File: src/rtl/wdt_multich.sv
// Multi-channel windowed watchdog: one shared prescaler, per-channel timeout/window
// registers and IDLE/RUN/EXPIRED FSM, sticky timeout/early flags and a combined irq.
module wdt_multich #(
   parameter int NUM_CH  = 4,
   parameter int CNT_W   = 32,
   parameter int PRESC_W = 16,
   parameter int CH_W    = (NUM_CH > 1) ? $clog2(NUM_CH) : 1
) (
   input  logic               clk,
   input  logic               rst,
   input  logic [NUM_CH-1:0]  ch_en,
   input  logic [NUM_CH-1:0]  ch_kick,
   input  logic               cfg_we,
   input  logic [CH_W-1:0]    cfg_ch,
   input  logic [CNT_W-1:0]   cfg_tocnt,
   input  logic [CNT_W-1:0]   cfg_win,
   input  logic [PRESC_W-1:0] presc_div,
   input  logic [NUM_CH-1:0]  wto_clr,
   output logic [NUM_CH-1:0]  wto,
   output logic [NUM_CH-1:0]  early,
   output logic               irq
);

   typedef enum logic [1:0] {
      ST_IDLE    = 2'd0,
      ST_RUN     = 2'd1,
      ST_EXPIRED = 2'd2
   } state_t;

   logic [PRESC_W-1:0] pc_reg, pc_next;
   logic               tick;
   logic               irq_reg;

   // A divider lowered below the current count restarts the prescaler.
   always_comb begin
      tick    = (pc_reg == presc_div);
      pc_next = pc_reg + 1'b1;
      if (tick || (pc_reg > presc_div)) begin
         pc_next = '0;
      end
   end

   always_ff @(posedge clk) begin
      if (rst) begin
         pc_reg  <= '0;
         irq_reg <= 1'b0;
      end else begin
         pc_reg  <= pc_next;
         irq_reg <= |(wto | early);
      end
   end

   assign irq = irq_reg;

   genvar gi;
   generate
      for (gi = 0; gi < NUM_CH; gi++) begin : g_ch
         state_t           state_reg, state_next;
         logic [CNT_W-1:0] cnt_reg, cnt_next;
         logic [CNT_W-1:0] tocnt_reg, win_reg;
         logic             wto_reg, wto_next;
         logic             early_reg, early_next;
         logic             set_wto, set_early;
         logic             cfg_hit;
         logic [CNT_W:0]   cnt_inc;

         // Full-width compare so out-of-range indices match no channel.
         assign cfg_hit = cfg_we && (32'(cfg_ch) == gi);
         assign cnt_inc = {1'b0, cnt_reg} + (CNT_W+1)'(1);

         always_comb begin
            state_next = state_reg;
            cnt_next   = cnt_reg;
            set_wto    = 1'b0;
            set_early  = 1'b0;
            case (state_reg)
               ST_IDLE: begin
                  cnt_next = '0;
                  if (ch_en[gi] && (tocnt_reg != '0)) begin
                     state_next = ST_RUN;
                  end
               end
               ST_RUN: begin
                  if (!ch_en[gi] || (tocnt_reg == '0)) begin
                     state_next = ST_IDLE;
                     cnt_next   = '0;
                  end else if (ch_kick[gi]) begin
                     cnt_next = '0;
                     if ((win_reg != '0) && (cnt_reg < win_reg)) begin
                        set_early = 1'b1;
                     end
                  end else if (tick) begin
                     cnt_next = cnt_inc[CNT_W-1:0];
                     if (cnt_inc >= {1'b0, tocnt_reg}) begin
                        set_wto    = 1'b1;
                        state_next = ST_EXPIRED;
                     end
                  end
               end
               ST_EXPIRED: begin
                  if (wto_clr[gi]) begin
                     state_next = ST_IDLE;
                     cnt_next   = '0;
                  end
               end
               default: begin
                  state_next = ST_IDLE;
                  cnt_next   = '0;
               end
            endcase
            // A set event in the same cycle as a clear keeps the flag high.
            wto_next   = set_wto   | (wto_reg   & ~wto_clr[gi]);
            early_next = set_early | (early_reg & ~wto_clr[gi]);
         end

         always_ff @(posedge clk) begin
            if (rst) begin
               state_reg <= ST_IDLE;
               cnt_reg   <= '0;
               tocnt_reg <= '0;
               win_reg   <= '0;
               wto_reg   <= 1'b0;
               early_reg <= 1'b0;
            end else begin
               state_reg <= state_next;
               cnt_reg   <= cnt_next;
               wto_reg   <= wto_next;
               early_reg <= early_next;
               if (cfg_hit) begin
                  tocnt_reg <= cfg_tocnt;
                  win_reg   <= cfg_win;
               end
            end
         end

         assign wto[gi]   = wto_reg;
         assign early[gi] = early_reg;
      end
   endgenerate

endmodule

File: config.mk
export PLATFORM = ihp-sg13g2
export DESIGN_NAME = wdt_multich
export DESIGN_NICKNAME = d
export VERILOG_FILES = /design/src/rtl/wdt_multich.sv
export SDC_FILE = /design/constraint.sdc
export NUM_CORES = 1
export LEC_CHECK = 0
export BUFFER_PORTS_ARGS = -buffer_cell sg13g2_buf_2
export CORE_MARGIN = 20
export CORE_UTILIZATION = 65
export CTS_CLUSTER_SIZE = 6
export DETAILED_ROUTE_END_ITERATION = 7
export MAX_ROUTING_LAYER = Metal4
export PLACE_DENSITY = 0.85
export SYNTH_ARGS = -nofsm -noshare
export SYNTH_HDL_FRONTEND = slang
export SYNTH_SLANG_ARGS = --single-unit
File: constraint.sdc
create_clock -name clk -period 5.3 [get_ports clk]
set_clock_uncertainty 0.15 [all_clocks]
set_input_delay 1.06 -clock clk [delete_from_list [all_inputs] [get_ports clk]]
set_output_delay 1.06 -clock clk [all_outputs]
set_load 0.01 [all_outputs]
File: ihp-sg13g2_excerpts/config.mk
# Excerpt of ihp-sg13g2/config.mk
# The design's config.mk overrides what is set with ?=.
export DONT_USE_CELLS += \
sg13g2_lgcp_1 \
sg13g2_sighold \
sg13g2_slgcp_1 \
sg13g2_dfrbp_2
export CORE_MARGIN ?= 17.5
export PLACE_DENSITY ?= 0.65
export MIN_ROUTING_LAYER    ?= Metal2
export MAX_ROUTING_LAYER    ?= Metal5
File: ihp-sg13g2_excerpts/tech.lef
# Excerpt of ihp-sg13g2/lef/sg13g2_tech.lef
LAYER Metal1
  TYPE ROUTING ;
  DIRECTION HORIZONTAL ;
  PITCH 0.42 ;
  WIDTH 0.16 ;
END Metal1
LAYER Metal2
  TYPE ROUTING ;
  DIRECTION VERTICAL ;
  PITCH 0.48 ;
  WIDTH 0.20 ;
END Metal2
LAYER Metal3
  TYPE ROUTING ;
  DIRECTION HORIZONTAL ;
  PITCH 0.42 ;
  WIDTH 0.20 ;
END Metal3
LAYER Metal4
  TYPE ROUTING ;
  DIRECTION VERTICAL ;
  PITCH 0.48 ;
  WIDTH 0.20 ;
END Metal4
LAYER Metal5
  TYPE ROUTING ;
  DIRECTION HORIZONTAL ;
  PITCH 0.42 ;
  WIDTH 0.20 ;
END Metal5
# Excerpt of ihp-sg13g2/lef/sg13g2_stdcell.lef
SITE CoreSite
  CLASS CORE ;
  SIZE 0.48 BY 3.78 ;
END CoreSite
File: ihp-sg13g2_excerpts/setRC.tcl
# Excerpt of ihp-sg13g2/setRC.tcl
# kohm/um and pF/um, for estimates until the routed wires are extracted.
set_layer_rc -layer Metal2 -resistance 2.53519E-03 -capacitance 1.69121E-04
set_layer_rc -layer Metal3 -resistance 1.54329E-03 -capacitance 1.82832E-04
set_layer_rc -layer Metal4 -resistance 6.31424E-04 -capacitance 1.66454E-04
set_layer_rc -layer Metal5 -resistance 6.84051E-04 -capacitance 8.57431E-05
set_wire_rc -signal -resistance 2.07259E-03 -capacitance 1.73072E-04
set_wire_rc -clock -resistance 2.48603E-03 -capacitance 1.44812E-04
File: ihp-sg13g2_excerpts/cells.lib
/* Parts of the Liberty data used for synthesis and timing (excerpt, values as in the source).
   Cells: for some kinds of gate, the type with the most instances after synthesis (run 1). Some
   cells of the worst setup path after layout (run 1) are included. Some of that path's arcs have
   their delay table, in full. The other tables are samples, cut to their first index points. Other
   cells, attributes and tables are omitted. */
/* ihp-sg13g2/lib/sg13g2_stdcell_typ_1p20V_25C.lib */
library (sg13g2_stdcell_typ_1p20V_25C) {
  delay_model : table_lookup;
  capacitive_load_unit (1,pf);
  leakage_power_unit : "1pW";
  time_unit : "1ns";
  voltage_unit : "1V";
  nom_temperature : 25;
  nom_voltage : 1.2;
  operating_conditions (sg13g2_stdcell_typ_1p20V_25C) {
    process : 1;
    temperature : 25;
    voltage : 1.2;
  }
  lu_table_template (TIMING_DELAY_7x7ds1) {
    variable_1 : input_net_transition;
    variable_2 : total_output_net_capacitance;
  }
  power_lut_template (passive_POWER_7x1ds1) {
    variable_1 : input_transition_time;
  }
  cell (sg13g2_a21oi_1) {
    area : 9.072;
    cell_leakage_power : 114.477;
    pin (Y) {
      direction : "output";
      function : "!((A1*A2)+B1)";
      max_capacitance : 0.3;
      timing () {
        related_pin : "A2";
        timing_sense : negative_unate;
        timing_type : combinational;
        cell_rise (TIMING_DELAY_7x7ds1) {
          index_1 ("0.0186, 0.0966, 0.174, 0.3294, 0.6408, 1.263, 2.5074");
          index_2 ("0.001, 0.0234, 0.039, 0.0648, 0.108, 0.18, 0.3");
          values ( \
            "0.0549455, 0.186451, 0.276798, 0.42621, 0.675843, 1.09195, 1.7847", \
            "0.0831245, 0.219637, 0.310125, 0.459486, 0.709508, 1.12567, 1.81979", \
            "0.100136, 0.247476, 0.338835, 0.488364, 0.738427, 1.15533, 1.84734", \
            "0.12236, 0.296557, 0.393826, 0.546295, 0.796906, 1.21322, 1.90683", \
            "0.149599, 0.375366, 0.487611, 0.654506, 0.914106, 1.33362, 2.02739", \
            "0.180584, 0.486707, 0.627909, 0.826543, 1.11728, 1.56075, 2.26428", \
            "0.221985, 0.635455, 0.826465, 1.08257, 1.43728, 1.94731, 2.70578" \
          );
        }
      }
    }
    pin (A1) {
      direction : "input";
      capacitance : 0.00301392;
      rise_capacitance : 0.00298592;
      fall_capacitance : 0.00304192;
    }
    pin (A2) {
      direction : "input";
      capacitance : 0.00304949;
      rise_capacitance : 0.00309582;
      fall_capacitance : 0.00300316;
    }
    pin (B1) {
      direction : "input";
      capacitance : 0.00287829;
      rise_capacitance : 0.0029488;
      fall_capacitance : 0.00280779;
    }
  }
  cell (sg13g2_dfrbpq_1) {
    area : 48.9888;
    cell_leakage_power : 510.516;
    pin (Q) {
      direction : "output";
      function : "IQ";
      max_capacitance : 0.3;
    }
    pin (CLK) {
      direction : "input";
      capacitance : 0.00276968;
      rise_capacitance : 0.00296935;
      fall_capacitance : 0.00253673;
      internal_power () {
        rise_power (passive_POWER_7x1ds1) {
          index_1 ("0.0186, 0.0966, 0.174");
          values ( \
            "0.0110468, 0.0106605, 0.0106869" \
          );
        }
      }
    }
    pin (D) {
      direction : "input";
      capacitance : 0.00141962;
      rise_capacitance : 0.00140953;
      fall_capacitance : 0.00142972;
    }
    pin (RESET_B) {
      direction : "input";
      capacitance : 0.00508666;
      rise_capacitance : 0.00509659;
      fall_capacitance : 0.00507838;
    }
    ff (IQ,IQN) {
      clear : "RESET_B'";
      clocked_on : "CLK";
      next_state : "D";
    }
  }
  cell (sg13g2_nand2_1) {
    area : 7.2576;
    cell_leakage_power : 81.2456;
    pin (Y) {
      direction : "output";
      function : "!(A*B)";
      max_capacitance : 0.3;
    }
    pin (A) {
      direction : "input";
      capacitance : 0.00288593;
      rise_capacitance : 0.00292764;
      fall_capacitance : 0.00284422;
    }
    pin (B) {
      direction : "input";
      capacitance : 0.00297812;
      rise_capacitance : 0.00309603;
      fall_capacitance : 0.0028602;
    }
  }
  cell (sg13g2_nand4_1) {
    area : 10.8864;
    pin (Y) {
      direction : "output";
      function : "!(A*B*C*D)";
      max_capacitance : 0.3;
      timing () {
        related_pin : "A";
        timing_sense : negative_unate;
        timing_type : combinational;
        cell_fall (TIMING_DELAY_7x7ds1) {
          index_1 ("0.0186, 0.0966, 0.174, 0.3294, 0.6408, 1.263, 2.5074");
          index_2 ("0.001, 0.0234, 0.039, 0.0648, 0.108, 0.18, 0.3");
          values ( \
            "0.0571422, 0.23621, 0.358715, 0.560983, 0.899797, 1.46363, 2.40448", \
            "0.0832838, 0.269501, 0.392465, 0.595222, 0.934148, 1.49842, 2.43911", \
            "0.101703, 0.302745, 0.426483, 0.629321, 0.968394, 1.53301, 2.47339", \
            "0.128065, 0.362824, 0.492718, 0.69756, 1.03638, 1.60097, 2.54196", \
            "0.166688, 0.458366, 0.607765, 0.829731, 1.17673, 1.74079, 2.68016", \
            "0.222943, 0.598115, 0.783269, 1.04512, 1.43144, 2.02012, 2.9652", \
            "0.306275, 0.798252, 1.03454, 1.36326, 1.83016, 2.50546, 3.51282" \
          );
        }
      }
    }
    pin (A) {
      direction : "input";
      capacitance : 0.00287103;
      rise_capacitance : 0.00290247;
      fall_capacitance : 0.00283958;
    }
    pin (B) {
      direction : "input";
      capacitance : 0.00301034;
      rise_capacitance : 0.00310698;
      fall_capacitance : 0.00291369;
    }
    pin (C) {
      direction : "input";
      capacitance : 0.00302907;
      rise_capacitance : 0.00313842;
      fall_capacitance : 0.00291972;
    }
    pin (D) {
      direction : "input";
      capacitance : 0.00299934;
      rise_capacitance : 0.00312127;
      fall_capacitance : 0.00287742;
    }
  }
  cell (sg13g2_nor4_1) {
    area : 10.8864;
    pin (Y) {
      direction : "output";
      function : "!(A+B+C+D)";
      max_capacitance : 0.3;
      timing () {
        related_pin : "D";
        timing_sense : negative_unate;
        timing_type : combinational;
        cell_rise (TIMING_DELAY_7x7ds1) {
          index_1 ("0.0186, 0.0966, 0.174, 0.3294, 0.6408, 1.263, 2.5074");
          index_2 ("0.001, 0.0234, 0.039, 0.0648, 0.108, 0.18, 0.3");
          values ( \
            "0.0712824, 0.340684, 0.524092, 0.827121, 1.33399, 2.17858, 3.58569", \
            "0.0957404, 0.36616, 0.550425, 0.854404, 1.36177, 2.2068, 3.61504", \
            "0.114737, 0.393262, 0.577371, 0.881373, 1.38924, 2.23396, 3.64324", \
            "0.142229, 0.450934, 0.636209, 0.939482, 1.44672, 2.29249, 3.70033", \
            "0.181979, 0.553765, 0.752806, 1.06226, 1.56895, 2.41377, 3.82111", \
            "0.239627, 0.705366, 0.941185, 1.28362, 1.81035, 2.65385, 4.05714", \
            "0.326447, 0.919395, 1.21411, 1.62979, 2.23262, 3.13332, 4.55137" \
          );
        }
      }
    }
    pin (A) {
      direction : "input";
      capacitance : 0.00298675;
      rise_capacitance : 0.0029524;
      fall_capacitance : 0.00302109;
    }
    pin (B) {
      direction : "input";
      capacitance : 0.003003;
      rise_capacitance : 0.00299387;
      fall_capacitance : 0.00301212;
    }
    pin (C) {
      direction : "input";
      capacitance : 0.00297233;
      rise_capacitance : 0.00298617;
      fall_capacitance : 0.00295848;
    }
    pin (D) {
      direction : "input";
      capacitance : 0.00283259;
      rise_capacitance : 0.00292446;
      fall_capacitance : 0.00274073;
    }
  }
}
After elaboration in Yosys (flattened, before gate mapping):

Index checks and enable logic that the tools add are counted.

* flip-flop bits (word level): 417
* input bits: 97
* output and inout bits: 9

* add/subtract/negate cells: 5
* $lt $le $gt $ge: 9
* equal/unequal tests: 36
* mux-type cells: 84
* bitwise logic cells: 21
* reduce and logical (&&, ||, !) cells: 48

Operators with widths (count)
* $mux 32: 16
* $pmux 32 s2: 4
* $reduce_bool 32->1: 8
* $add 32x1->33 const B: 4
* $ge 33x32->1: 4
* $logic_not 32->1: 4
* $lt 32x32->1: 4
* $mux 2: 24
* $mux 1: 36
* $ne 3x3->1 const B: 12
* $pmux 2 s3: 4
* $reduce_and 5->1: 4
* $add 16x1->16 const B: 1
* $eq 16x16->1: 1
* $gt 16x16->1: 1
* $ne 2x2->1 const B: 8
* $ne 4x4->1 const B: 4
* $eq 2x2->1 const B: 6
* $logic_and 1x1->1: 12
* $eq 2x1->1 const B: 5
* $logic_not 2->1: 5
* $and 1x1->1: 8
* $or 1x1->1: 8
* $reduce_and 2->1: 4
* 6 further kinds: 16

Logic depth before layout (Yosys ltp):

Gate-level depths: netlist (run 1).

* depth in word-level cells: 8
* mapped depth: 17
* gate-level depth less buffers: 11

Worst setup path before layout (run 1):

No wires, ideal clock.

* path type: input to register
* start: in presc_div[14]
* end: reg g_ch[3].cnt_reg[2]
* library setup time: 0.138 ns
* data arrival time: 2.514 ns
* required time: 5.012 ns
* setup slack: 2.498 ns
* cell stages on the path: 13
* cell sequence: nand2b_1 > nand3_1 > nor4_1 > nand4_1 > or2_1 > buf_2 > inv_1 > buf_1 > and2_1 > buf_2 > buf_1 > nand2b_1 > a221oi_1

* word-level cells in the longest chain between the ends: 3

Ends and longest elaborated chain
* start: declaration: RTL line 17 `input logic [PRESC_W-1:0] presc_div,`
* $eq 16x16->1: RTL line 36 `tick = (pc_reg == presc_div);`
* $ne 4x4->1 (no source line)
* $reduce_and 2->1 (no source line)
* end signal: assignment: RTL line 126 `cnt_reg <= cnt_next;`
* end: declaration: RTL line 59 `logic [CNT_W-1:0] cnt_reg, cnt_next;`

No other way between the ends.
A chain may end at the register's enable or synchronous reset.

Worst setup path after layout (run 1):

* start: reg g_ch[2].cnt_reg[3]
* end: reg g_ch[2].state_reg[1]

* word-level cells in the longest chain between the ends: 4

Ends and longest elaborated chain
* start: declaration: RTL line 59
* start signal: assignment: RTL line 126
* $add 32x1->33: RTL line 69 `assign cnt_inc = {1'b0, cnt_reg} + (CNT_W+1)'(1);`
* $ge 33x32->1: RTL line 94 `if (cnt_inc >= {1'b0, tocnt_reg}) begin`
* $ne 3x3->1 (no source line)
* $reduce_and 5->1 (no source line)
* end signal: assignment: RTL line 125 `state_reg <= state_next;`
* end: declaration: RTL line 58 `state_t state_reg, state_next;`

No other way between the ends.

Cells and area after synthesis (run 1), for the excerpt's cell types:

Cells by type
* nand2_1: count 693, area of all instances 5029.5 µm²
* a21oi_1: count 495, area of all instances 4490.6 µm²
* dfrbpq_1: count 417, area of all instances 20428.3 µm²
* nand4_1: count 78, area of all instances 849.1 µm²
* nor4_1: count 72, area of all instances 783.8 µm²
* other types (29): count 2153, area of all instances 20109.8 µm²
* all cells: count 3908, area of all instances 51691.2 µm²

Worst setup path after layout (run 1), arc by arc:

With extracted wires. A load is pins plus wire; the timer also models wire resistance, so a delay can differ from the table's value at that load.

* path type: register to register
* clock arrival at the launching flip-flop: 0.3218 ns

Arcs
* dfrbpq_1: pins CLK -> Q, edge in and out rise -> rise, input wire delay 0.0000 ns, input transition 0.0221 ns, load 0.0196 pF, arc delay 0.2121 ns
* nand4_1: pins D -> Y, edge in and out rise -> fall, input wire delay 0.0002 ns, input transition 0.0870 ns, load 0.0378 pF, arc delay 0.3993 ns
* nor4_1: pins C -> Y, edge in and out fall -> rise, input wire delay 0.0010 ns, input transition 0.4305 ns, load 0.0356 pF, arc delay 0.6404 ns
* nand4_1: pins A -> Y, edge in and out rise -> fall, input wire delay 0.0015 ns, input transition 0.6473 ns, load 0.0240 pF, arc delay 0.4654 ns
* or4_1: pins C -> X, edge in and out fall -> fall, input wire delay 0.0004 ns, input transition 0.3791 ns, load 0.0338 pF, arc delay 0.3753 ns
* nor4_1: pins D -> Y, edge in and out fall -> rise, input wire delay 0.0004 ns, input transition 0.1386 ns, load 0.0042 pF, arc delay 0.1455 ns
* a21oi_1: pins B1 -> Y, edge in and out rise -> fall, input wire delay 0.0000 ns, input transition 0.1432 ns, load 0.0040 pF, arc delay 0.0632 ns
* a21oi_1: pins A2 -> Y, edge in and out fall -> rise, input wire delay 0.0000 ns, input transition 0.0647 ns, load 0.0085 pF, arc delay 0.1169 ns
* nand2_1: pins B -> Y, edge in and out rise -> fall, input wire delay 0.0001 ns, input transition 0.0996 ns, load 0.0150 pF, arc delay 0.1261 ns
* nor3_1: pins C -> Y, edge in and out fall -> rise, input wire delay 0.0004 ns, input transition 0.1091 ns, load 0.0082 pF, arc delay 0.1496 ns
* nor3_1: pins A -> Y, edge in and out rise -> fall, input wire delay 0.0001 ns, input transition 0.1456 ns, load 0.0158 pF, arc delay 0.1220 ns
* a221oi_1: pins A2 -> Y, edge in and out fall -> rise, input wire delay 0.0001 ns, input transition 0.0842 ns, load 0.0028 pF, arc delay 0.1597 ns

* data arrival time: 3.3014 ns
* required time: 5.3316 ns
* setup slack: 2.0302 ns

==> run summary, run 1 <==
GRT Metal2 Usage - 0.378
Initial Utilization - 0.665
Crit Path Max Fanout - 8
ANT nets after route - 0
Die area - 104,000 µm²
Area of the multi-input gates - 26,600 µm²
WP data required - 5.33 ns
Metal4 usage - 0.0144
Synthesis warning total - 1
RSZ-0062 raised after global routing - no
IR drop worst, VDD - 4390 µV
Number of port buffers - 105
Core region area - 77,700 µm²
Worst setup EP type - register
Synth top area cells - dfrbpq_1 (40%), nand2_1 (9.7%), a21oi_1 (8.7%)
MaxCap Viol Count - 0
# IOs - 106
Synth cell types - 34
DP Wirelength - 94.2 mm
Vias - 28,600
# DRC - 0
Die Wd - 322 µm
Worst-path clk slew - 0.02 ns
Fin worst setup slack - 2.03 ns
Global Route Usage Sum - 0.209
Chip Height - 322 µm
Startpoint types - register
Resize count post-CTS - 0
Hold Fails Final Rpt - 0
Leakage - 1520 nW
Clock Latency Late Sink - 0.33 ns
Clock power frac - 0.440
GPL Wtd Cong - 0.681
Wirelength per Cell - 28.2 µm
Share of cells above drive strength 1 - 0.0509
Crit path kind - register to register
Power share of the combinational group - 0.051
Path category of the worst min-delay check - register to register
DP Area - 54,000 µm²
Number of nets in the layout - 4,431
Maximum clock frequency - 0.306 GHz
Setup TNS after final layout - 0 ns
Seq pwr share - 0.509
Tap cells - 0
Clock period minus worst slack - 3.27 ns
Routed Wire Length - 122 mm
TritonRoute pass-1 iters - 5
Post-CTS Setup Bufs - 0
Syn Inst Count - 3,908
Post-synthesis average cell area - 13.2 µm²
Number of CTS-inserted buffers - 87
CP peak stage delay - 0.64 ns
Initial DRC Count - 2,493
Cell Chain, Critical Path - nand4_1 > nor4_1 > nand4_1 > or4_1 > nor4_1 > a21oi_1 > a21oi_1 > nand2_1 > nor3_1 > nor3_1 > a221oi_1
Pre-CTS setup slack - 1.74 ns
# fillers - 3,543
Clock Sinks - 417
H-tree depth - 4
Buf/Inv on CP - 0
Antenna cells - 0
Global route hottest layer - Metal2
CTS tree - built
Max-fanout violation count - 1
Register area share after synthesis - 0.395
Grt ovf - 0
Slew @ Worst Pin - 0.791 ns
Switch Pwr - 1.49 mW
Rel. slew slack - 0.684
Register Area - 20,400 µm²
Arrival @ worst endpoint - 3.30 ns
Largest buffer count on any clock path - 3
Power Dens Cells - 148 nW/µm²
Area growth, synth to finish - 13.0%
Number of global-route vias before repair - 26,400
Failing checks - fanout limit
Metal3 usage - 0.230
Cell taking the most area after synthesis - dfrbpq_1
Post-Syn Area - 51,700 µm²
Kind of cell adding the most delay to the critical path - simple AND/OR/NAND/NOR gates
Setup Viol. Count Final - 0
Int Power - 7.16 mW
Final max-slew violation count - 0
Pin count of the biggest net entering global routing - 17
Net Sw Frac - 0.172
Synth Register Bits - 417
Design area - 58,400 µm²
First-pass GRT wire length - 186 mm
DR vias/cell - 6.58
Status - finished with violations
Slowest stage cell on the critical path - nor4_1
Hold Buf Count CTS - 0
Synth top area share - 0.395
Fin crit share - 0.617
Cell row count - 73
Clock root buffer master - buf_16
Initial antenna violation count - 0
==> final timing paths <==
path / slack, ns / startpoint / depth (start not counted) / to
worst max-delay path: 2.03 / g_ch[2].cnt_reg[3] / 11 / g_ch[2].state_reg[1]
worst min-delay path: 0.15 / g_ch[3].win_reg[15] / 2 / g_ch[3].win_reg[15]
worst max register to register: 2.03 / g_ch[2].cnt_reg[3] / 11 / g_ch[2].state_reg[1]
worst min register to register: 0.15 / g_ch[3].win_reg[15] / 2 / g_ch[3].win_reg[15]
==> worst reg2reg max path, delay by kind of cell (launching register included) <==
kind	cells	stage delay (ns)
simple gates	8	2.44
flops	1	0.21
compound gates	3	0.34
==> metal layers <==
| layer | routed length [µm] | vias to the layer above |
|---|---|---|
| Metal5 | 0 | - |
| Metal4 | 12100 | 0 |
| Metal3 | 52600 | 1589 |
| Metal2 | 57800 | 13000 |
| Metal1 | - | 14000 |
==> cell families (layout without fill, tap and decap cells) <==
logic type,count (synthesis),count (layout),synth area share
multiplexers,10,10,0.00351
XOR/XNOR,121,121,0.0340
flip-flops,417,417,0.395
AO/OA/AOI/OAI,967,967,0.183
AND/OR/NAND/NOR,1757,1757,0.295
other,1,417,0.000140
buffers and inverters,635,654,0.0894
==> metrics by stage <==
| stage | utilization | hold slack (ns) | instances | total power [mW] |
|---|---|---|---|---|
| after floorplan | - | 0.121 | 4324 | 4.68 |
| after global placement | 0.695 | 0.135 | 4245 | 4.84 |
| after detailed placement | 0.695 | 0.142 | 4245 | 4.85 |
| after CTS | 0.751 | 0.148 | 4343 | 8.62 |
| after global routing | 0.751 | 0.167 | 4343 | 8.82 |
| final | 0.751 | 0.146 | 4343 | 8.65 |
==> Yosys cell counts <==
master	n
nor4_1	72
xnor2_1	79
nand2_2	1
or4_1	24
buf_1	389
nand2b_1	109
buf_4	12
and3_1	41
mux2_1	10
tiehi	1
nor2_1	263
o21ai_1	274
nor4_2	11
nor3_1	110
a221oi_1	66
nand3_1	103
nor3_2	5
nand4_1	78
nand3b_1	31
nand2_1	693
buf_8	10
dfrbpq_1	417
and2_1	52
xor2_1	42
a22oi_1	75
or3_1	16
a21oi_1	495
or2_1	31
buf_2	46
nor2b_1	94
and4_1	22
a21o_1	57
inv_1	178
nor2_2	1
==> cell type report <==
type                       instances  area share
clock buffer                      98      0.0757
multi-input combinational       2855       0.456
tie                              417      0.0518
sequential                       417       0.350
inverter                         178      0.0166
timing repair buffer             378      0.0502
==> layout by cell type (no fill, tap or decap), types with 5 or more instances in the layout <==
cell	count
nor2b_1	94
and3_1	41
nand2_1	693
or2_1	31
nor3_1	110
and2_1	52
xor2_1	42
dfrbpq_1	417
buf_16	97
nand2b_1	109
buf_2	105
nor2_1	263
a21o_1	57
a21oi_1	495
o21ai_1	274
mux2_1	10
or4_1	24
nor4_2	11
a22oi_1	75
and4_1	22
nand3_1	103
nor3_2	5
tiehi	417
nand4_1	78
inv_1	178
a221oi_1	66
nand3b_1	31
xnor2_1	79
buf_1	273
or3_1	16
nor4_1	72
==> power by group through the flow <==
| stage | registers [mW] | clock network [mW] | logic [mW] |
|---|---|---|---|
| global route | 4.41 | 3.93 | 0.485 |
| CTS | 4.40 | 3.79 | 0.427 |
| detailed placement | 4.43 | 0 | 0.422 |
| global placement | 4.43 | 0 | 0.416 |
| floorplan | 4.40 | 0 | 0.281 |
| finish | 4.40 | 3.81 | 0.442 |
(Power assumes the default switching activity.)
==> run 2: changes to the inputs <==
--- a/config.mk
+++ b/config.mk
@@ -7,11 +7,11 @@
 export LEC_CHECK = 0
 export BUFFER_PORTS_ARGS = -buffer_cell sg13g2_buf_2
 export CORE_MARGIN = 20
-export CORE_UTILIZATION = 65
+export CORE_UTILIZATION = 63
 export CTS_CLUSTER_SIZE = 6
 export DETAILED_ROUTE_END_ITERATION = 7
 export MAX_ROUTING_LAYER = Metal4
-export PLACE_DENSITY = 0.85
+export PLACE_DENSITY = 0.83
 export SYNTH_ARGS = -nofsm -noshare
 export SYNTH_HDL_FRONTEND = slang
 export SYNTH_SLANG_ARGS = --single-unit
==> constraint.sdc (replaced) <==
create_clock -name clk -period 3.1 [get_ports clk]
set_clock_uncertainty 0.15 [all_clocks]
set_input_delay 0.62 -clock clk [delete_from_list [all_inputs] [get_ports clk]]
set_output_delay 0.62 -clock clk [all_outputs]
set_load 0.01 [all_outputs]
==> run summary, run 2 (synthesis results as in run 1) <==
Wirelength per Cell - 28.3 µm (was 28.2 µm)
Clock period minus worst slack - 2.82 ns (was 3.27 ns)
DR vias/cell - 6.59 (was 6.58)
Chip Height - 326 µm (was 322 µm)
Setup TNS after final layout - 0 ns (unchanged)
Arrival @ worst endpoint - 2.87 ns (was 3.30 ns)
Routed Wire Length - 124 mm (was 122 mm)
Setup Viol. Count Final - 0 (unchanged)
Leakage - 1700 nW (was 1520 nW)
Commonest cells after routing, fill and taps aside - nand2_1 (693), a21oi_1 (495), dfrbpq_1 (417), tiehi (417), buf_1 (291) (was nand2_1 (693), a21oi_1 (495), dfrbpq_1 (417), tiehi (417), o21ai_1 (274))
Failing checks - fanout limit (unchanged)
Worst-path clk slew - 0.02 ns (about the same)
Rel. slew slack - 0.803 (was 0.684)
ANT nets after route - 0 (unchanged)
MaxCap Viol Count - 0 (unchanged)
Largest buffer count on any clock path - 3 (unchanged)
IR drop worst, VDD - 13,100 µV (was 4390 µV)
Crit path kind - register to register (unchanged)
Startpoint types - register (unchanged)
Power, Total - 14.8 mW (was 8.65 mW)
Area growth, synth to finish - 13.7% (was 13.0%)
Number of nets in the layout - 4,471 (was 4,431)
Final max-slew violation count - 0 (unchanged)
Status - finished with violations (unchanged)
Reg2reg start - g_ch[3].cnt_reg[3] (was g_ch[2].cnt_reg[3])
Initial DRC Count - 2,343 (was 2,493)
DP Wirelength - 96.2 mm (was 94.2 mm)
Cell Chain, Critical Path - and4_1 > nand4_1 > buf_1 > nor4_1 > mux2_1 > a221oi_1 > nand4_1 > nor3_1 > o21ai_1 > nand4_1 > nand4_1 > a21oi_1 (was nand4_1 > nor4_1 > nand4_1 > or4_1 > nor4_1 > a21oi_1 > a21oi_1 > nand2_1 > nor3_1 > nor3_1 > a221oi_1)
Most used cell, CP - nand4_1
TritonRoute pass-1 iters - 5 (unchanged)
Fin crit share - 0.909 (was 0.617)
Min-delay src - g_ch[1].win_reg[3] (was g_ch[3].win_reg[15])
# DRC - 0 (unchanged)
H-tree depth - 4 (unchanged)
Number of port buffers - 105 (unchanged)
CP peak stage delay - 0.30 ns (was 0.64 ns)
Path category of the worst min-delay check - register to register (unchanged)
Register Area - 20,400 µm² (unchanged)
Share of cells above drive strength 1 - 0.0554 (was 0.0509)
Initial Utilization - 0.637 (was 0.665)
Hold Buf Count CTS - 0 (unchanged)
Post-CTS Setup Bufs - 0 (unchanged)
Clock Latency Late Sink - 0.33 ns (about the same)
Fin worst setup slack - 0.281 ns (was 2.03 ns)
Vias - 28,900 (was 28,600)
Antenna cells - 0 (unchanged)
Resize count post-CTS - 0 (unchanged)
First-pass GRT wire length - 188 mm (was 186 mm)
# IOs - 106 (unchanged)
Fin util - 0.725 (was 0.751)
Power Dens Cells - 251 nW/µm² (was 148 nW/µm²)
Slew @ Worst Pin - 0.494 ns (was 0.791 ns)
# fillers - 3,850 (was 3,543)
Grt ovf - 0 (unchanged)
Commonest non-fill, non-tap cell in the layout - nand2_1 (unchanged)
Area of the multi-input gates - 26,600 µm² (unchanged)
Clock Sinks - 417 (unchanged)
Pin count of the biggest net entering global routing - 17 (unchanged)
Crit path from - g_ch[3].cnt_reg[3] (was g_ch[2].cnt_reg[3])
Hold Fails Final Rpt - 0 (unchanged)
Max-fanout violation count - 1 (unchanged)
Crit Path Max Fanout - 8 (unchanged)
Pre-CTS setup slack - 0.294 ns (was 1.74 ns)
WP data required - 3.15 ns (was 5.33 ns)
RSZ-0062 raised after global routing - no (unchanged)
Number of global-route vias before repair - 26,700 (was 26,400)
CTS tree - built (unchanged)
Die area - 107,000 µm² (was 104,000 µm²)
Global Route Usage Sum - 0.206 (was 0.209)
Initial antenna violation count - 0 (unchanged)
Worst setup EP type - register (unchanged)
GPL Wtd Cong - 0.657 (was 0.681)
Tap cells - 0 (unchanged)
Clock root buffer master - buf_16 (unchanged)
Slowest stage cell on the critical path - nor4_1 (unchanged)
Core region area - 81,100 µm² (was 77,700 µm²)
Cell row count - 75 (was 73)
Die Wd - 326 µm (was 322 µm)
Number of CTS-inserted buffers - 87 (unchanged)
Maximum clock frequency - 0.355 GHz (was 0.306 GHz)
==> run 2: final timing paths <==
path / endpoint / slack [ns] / cells after the start
setup reg to reg: g_ch[3].wto_reg / 0.28 / 12
hold reg to reg: g_ch[1].win_reg[3] / 0.15 / 2
setup / recovery: g_ch[3].wto_reg / 0.28 / 12
hold / removal: g_ch[1].win_reg[3] / 0.15 / 2
==> run 2: power breakdown <==
group,internal (mW),total (mW),switching (mW)
Sequential,7.44,7.53,0.0843
Combinational,0.255,0.761,0.505
Clock,4.55,6.49,1.93
Total,12.2,14.8,2.52
==> run 2: cell type report <==
class | instances | area share
multi-input combinational | 2855 | 0.453
inverter | 178 | 0.0165
clock buffer | 98 | 0.0753
tie | 417 | 0.0515
sequential | 417 | 0.348
timing repair buffer | 418 | 0.0559
==> run 2: through the flow <==
| stage | hold WS, ns | instances | area [µm²] |
|---|---|---|---|
| after floorplan | 0.121 | 4324 | 54700 |
| after global placement | 0.136 | 4282 | 54300 |
| after detailed placement | 0.144 | 4282 | 54300 |
| after CTS | 0.150 | 4380 | 58700 |
| after global routing | 0.167 | 4383 | 58800 |
| final | 0.150 | 4383 | 58800 |
==> run 2: worst max-delay path: cells and delay by family, from the launching register on <==
family	cells	cell delay (ns)
flip-flops	1	0.26
AND/OR/NAND/NOR	7	1.53
multiplexers	1	0.24
AO/OA/AOI/OAI	3	0.35
buffers and inverters	1	0.17
==> run 2: layer usage <==
layer	part of all wire	wire (µm)	up-vias	global-route usage
Metal5	0	0	-	-
Metal4	0.093	11500	0	0.00849
Metal3	0.42	52100	1580	0.221
Metal2	0.49	60600	13300	0.383
Metal1	-	-	14100	-
==> run 3: changes to the inputs <==
--- a/config.mk
+++ b/config.mk
@@ -12,6 +12,7 @@
 export DETAILED_ROUTE_END_ITERATION = 7
 export MAX_ROUTING_LAYER = Metal4
 export PLACE_DENSITY = 0.83
+export RECOVER_POWER = 100
 export SYNTH_ARGS = -nofsm -noshare
 export SYNTH_HDL_FRONTEND = slang
 export SYNTH_SLANG_ARGS = --single-unit
==> run summary, run 3 (synthesis results as in run 1) <==
Failing checks - fanout limit (unchanged)
Worst setup EP type - register (unchanged)
Fin crit share - 0.905 (was 0.909)
Pin count of the biggest net entering global routing - 17 (unchanged)
# fillers - 3,865 (was 3,850)
Worst-path clk slew - 0.02 ns (about the same)
Final max-slew violation count - 0 (unchanged)
Largest buffer count on any clock path - 3 (unchanged)
Number of CTS-inserted buffers - 87 (unchanged)
Power Dens Cells - 251 nW/µm² (about the same)
Die area - 107,000 µm² (unchanged)
Initial antenna violation count - 0 (unchanged)
Number of nets in the layout - 4,471 (unchanged)
IR drop worst, VDD - 13,000 µV (was 13,100 µV)
Post-CTS Setup Bufs - 0 (unchanged)
Clock root buffer master - buf_16 (unchanged)
Crit Path Max Fanout - 8 (unchanged)
Commonest non-fill, non-tap cell in the layout - nand2_1 (unchanged)
Rel. slew slack - 0.807 (was 0.803)
Max-fanout violation count - 1 (unchanged)
Slew @ Worst Pin - 0.485 ns (was 0.494 ns)
Register Area - 20,400 µm² (unchanged)
RSZ-0062 raised after global routing - no (unchanged)
Number of port buffers - 105 (unchanged)
Commonest cells after routing, fill and taps aside - nand2_1 (693), a21oi_1 (495), dfrbpq_1 (417), tiehi (417), buf_1 (316) (was nand2_1 (693), a21oi_1 (495), dfrbpq_1 (417), tiehi (417), buf_1 (291))
Initial DRC Count - 2,265 (was 2,343)
Kind of cell adding the most delay to the critical path - simple AND/OR/NAND/NOR gates (unchanged)
Cell row count - 75 (unchanged)
Routed Wire Length - 124 mm (about the same)
TritonRoute pass-1 iters - 5 (unchanged)
Startpoint types - register (unchanged)
CTS tree - built (unchanged)
Vias - 28,900 (about the same)
WP data required - 3.15 ns (about the same)
Clock period minus worst slack - 2.80 ns (was 2.82 ns)
Min-delay src - g_ch[0].win_reg[3] (was g_ch[1].win_reg[3])
Number of global-route vias before repair - 26,700 (unchanged)
# DRC - 0 (unchanged)
Tap cells - 0 (unchanged)
Buf/Inv on CP - 1 (unchanged)
Final hold slack - 0.152 ns (was 0.150 ns)
Core region area - 81,100 µm² (unchanged)
Crit path from - g_ch[3].cnt_reg[3] (unchanged)
Initial Utilization - 0.637 (unchanged)
Setup TNS after final layout - 0 ns (unchanged)
Crit path kind - register to register (unchanged)
Hold Buf Count CTS - 0 (unchanged)
Wirelength per Cell - 28.3 µm (about the same)
DP Wirelength - 96.2 mm (unchanged)
Leakage - 1700 nW (about the same)
Area of the multi-input gates - 26,600 µm² (unchanged)
Area growth, synth to finish - 13.6% (was 13.7%)
H-tree depth - 4 (unchanged)
DR vias/cell - 6.60 (was 6.59)
MaxCap Viol Count - 0 (unchanged)
Share of cells above drive strength 1 - 0.0497 (was 0.0554)
Arrival @ worst endpoint - 2.85 ns (was 2.87 ns)
Hold Fails Final Rpt - 0 (unchanged)
Slowest stage cell on the critical path - and4_1 (was nor4_1)
Path category of the worst min-delay check - register to register (unchanged)
Clock Sinks - 417 (unchanged)
Status - finished with violations (unchanged)
Reg2reg start - g_ch[3].cnt_reg[3] (unchanged)
Chip Height - 326 µm (unchanged)
# IOs - 106 (unchanged)
Most used cell, CP - nand4_1 (unchanged)
First-pass GRT wire length - 188 mm (unchanged)
ANT nets after route - 0 (unchanged)
Setup Viol. Count Final - 0 (unchanged)
Grt ovf - 0 (unchanged)
Clock Latency Late Sink - 0.33 ns (about the same)
Global Route Usage Sum - 0.206 (unchanged)
Antenna cells - 0 (unchanged)
GPL Wtd Cong - 0.657 (unchanged)
Die Wd - 326 µm (unchanged)
Resize count post-CTS - 0 (unchanged)
Cell Chain, Critical Path - and4_1 > nand4_1 > buf_1 > nor4_1 > mux2_1 > a221oi_1 > nand4_1 > nor3_1 > o21ai_1 > nand4_1 > nand4_1 > a21oi_1 (unchanged)
CP peak stage delay - 0.29 ns (was 0.30 ns)
Maximum clock frequency - 0.357 GHz (was 0.355 GHz)
[run 3: metrics by stage]
step	total power, mW	setup WS [ns]	instance area, µm²	std cells	utilization
2_1_floorplan	8.01	0.738	54700	4324	-
3_3_place_gp	8.29	0.332	54300	4282	0.670
3_5_place_dp	8.31	0.294	54300	4282	0.670
4_1_cts	14.7	0.310	58700	4380	0.724
5_1_grt	15.1	0.0802	58700	4383	0.724
6_report	14.8	0.296	58700	4383	0.724
[run 3: report_power, final]
| group | internal [mW] | switching [mW] |
|---|---|---|
| clock | 4.55 | 1.92 |
| sequential | 7.44 | 0.0844 |
| combinational | 0.253 | 0.505 |
[run 3: path summary, 6_finish.rpt]
kind,endpoint,slack (ns),depth (start not counted)
max,g_ch[3].wto_reg,0.30,12
min reg2reg,g_ch[0].win_reg[3],0.15,2
max reg2reg,g_ch[3].wto_reg,0.30,12
min,g_ch[0].win_reg[3],0.15,2
[run 3: final cells by class]
type | count | area share
Inverter | 178 | 0.0165
Clock buffer | 98 | 0.0753
Tie cell | 417 | 0.0515
Sequential cell | 417 | 0.348
Multi-Input combinational cell | 2855 | 0.454
Timing Repair Buffer | 418 | 0.0551
[run 3: layer usage]
| layer | wire length, µm | up-vias | global-route usage |
|---|---|---|---|
| Metal5 | 0 | - | - |
| Metal4 | 11800 | 0 | 0.00849 |
| Metal3 | 52200 | 1572 | 0.221 |
| Metal2 | 59900 | 13300 | 0.383 |
| Metal1 | - | 14100 | - |
[run 3: tightest hold or removal path, cell delays in order, from the launching register on]
cell and delay [ns]:
dfrbpq_1 0.18, nand2_1 0.04, a21oi_1 0.05
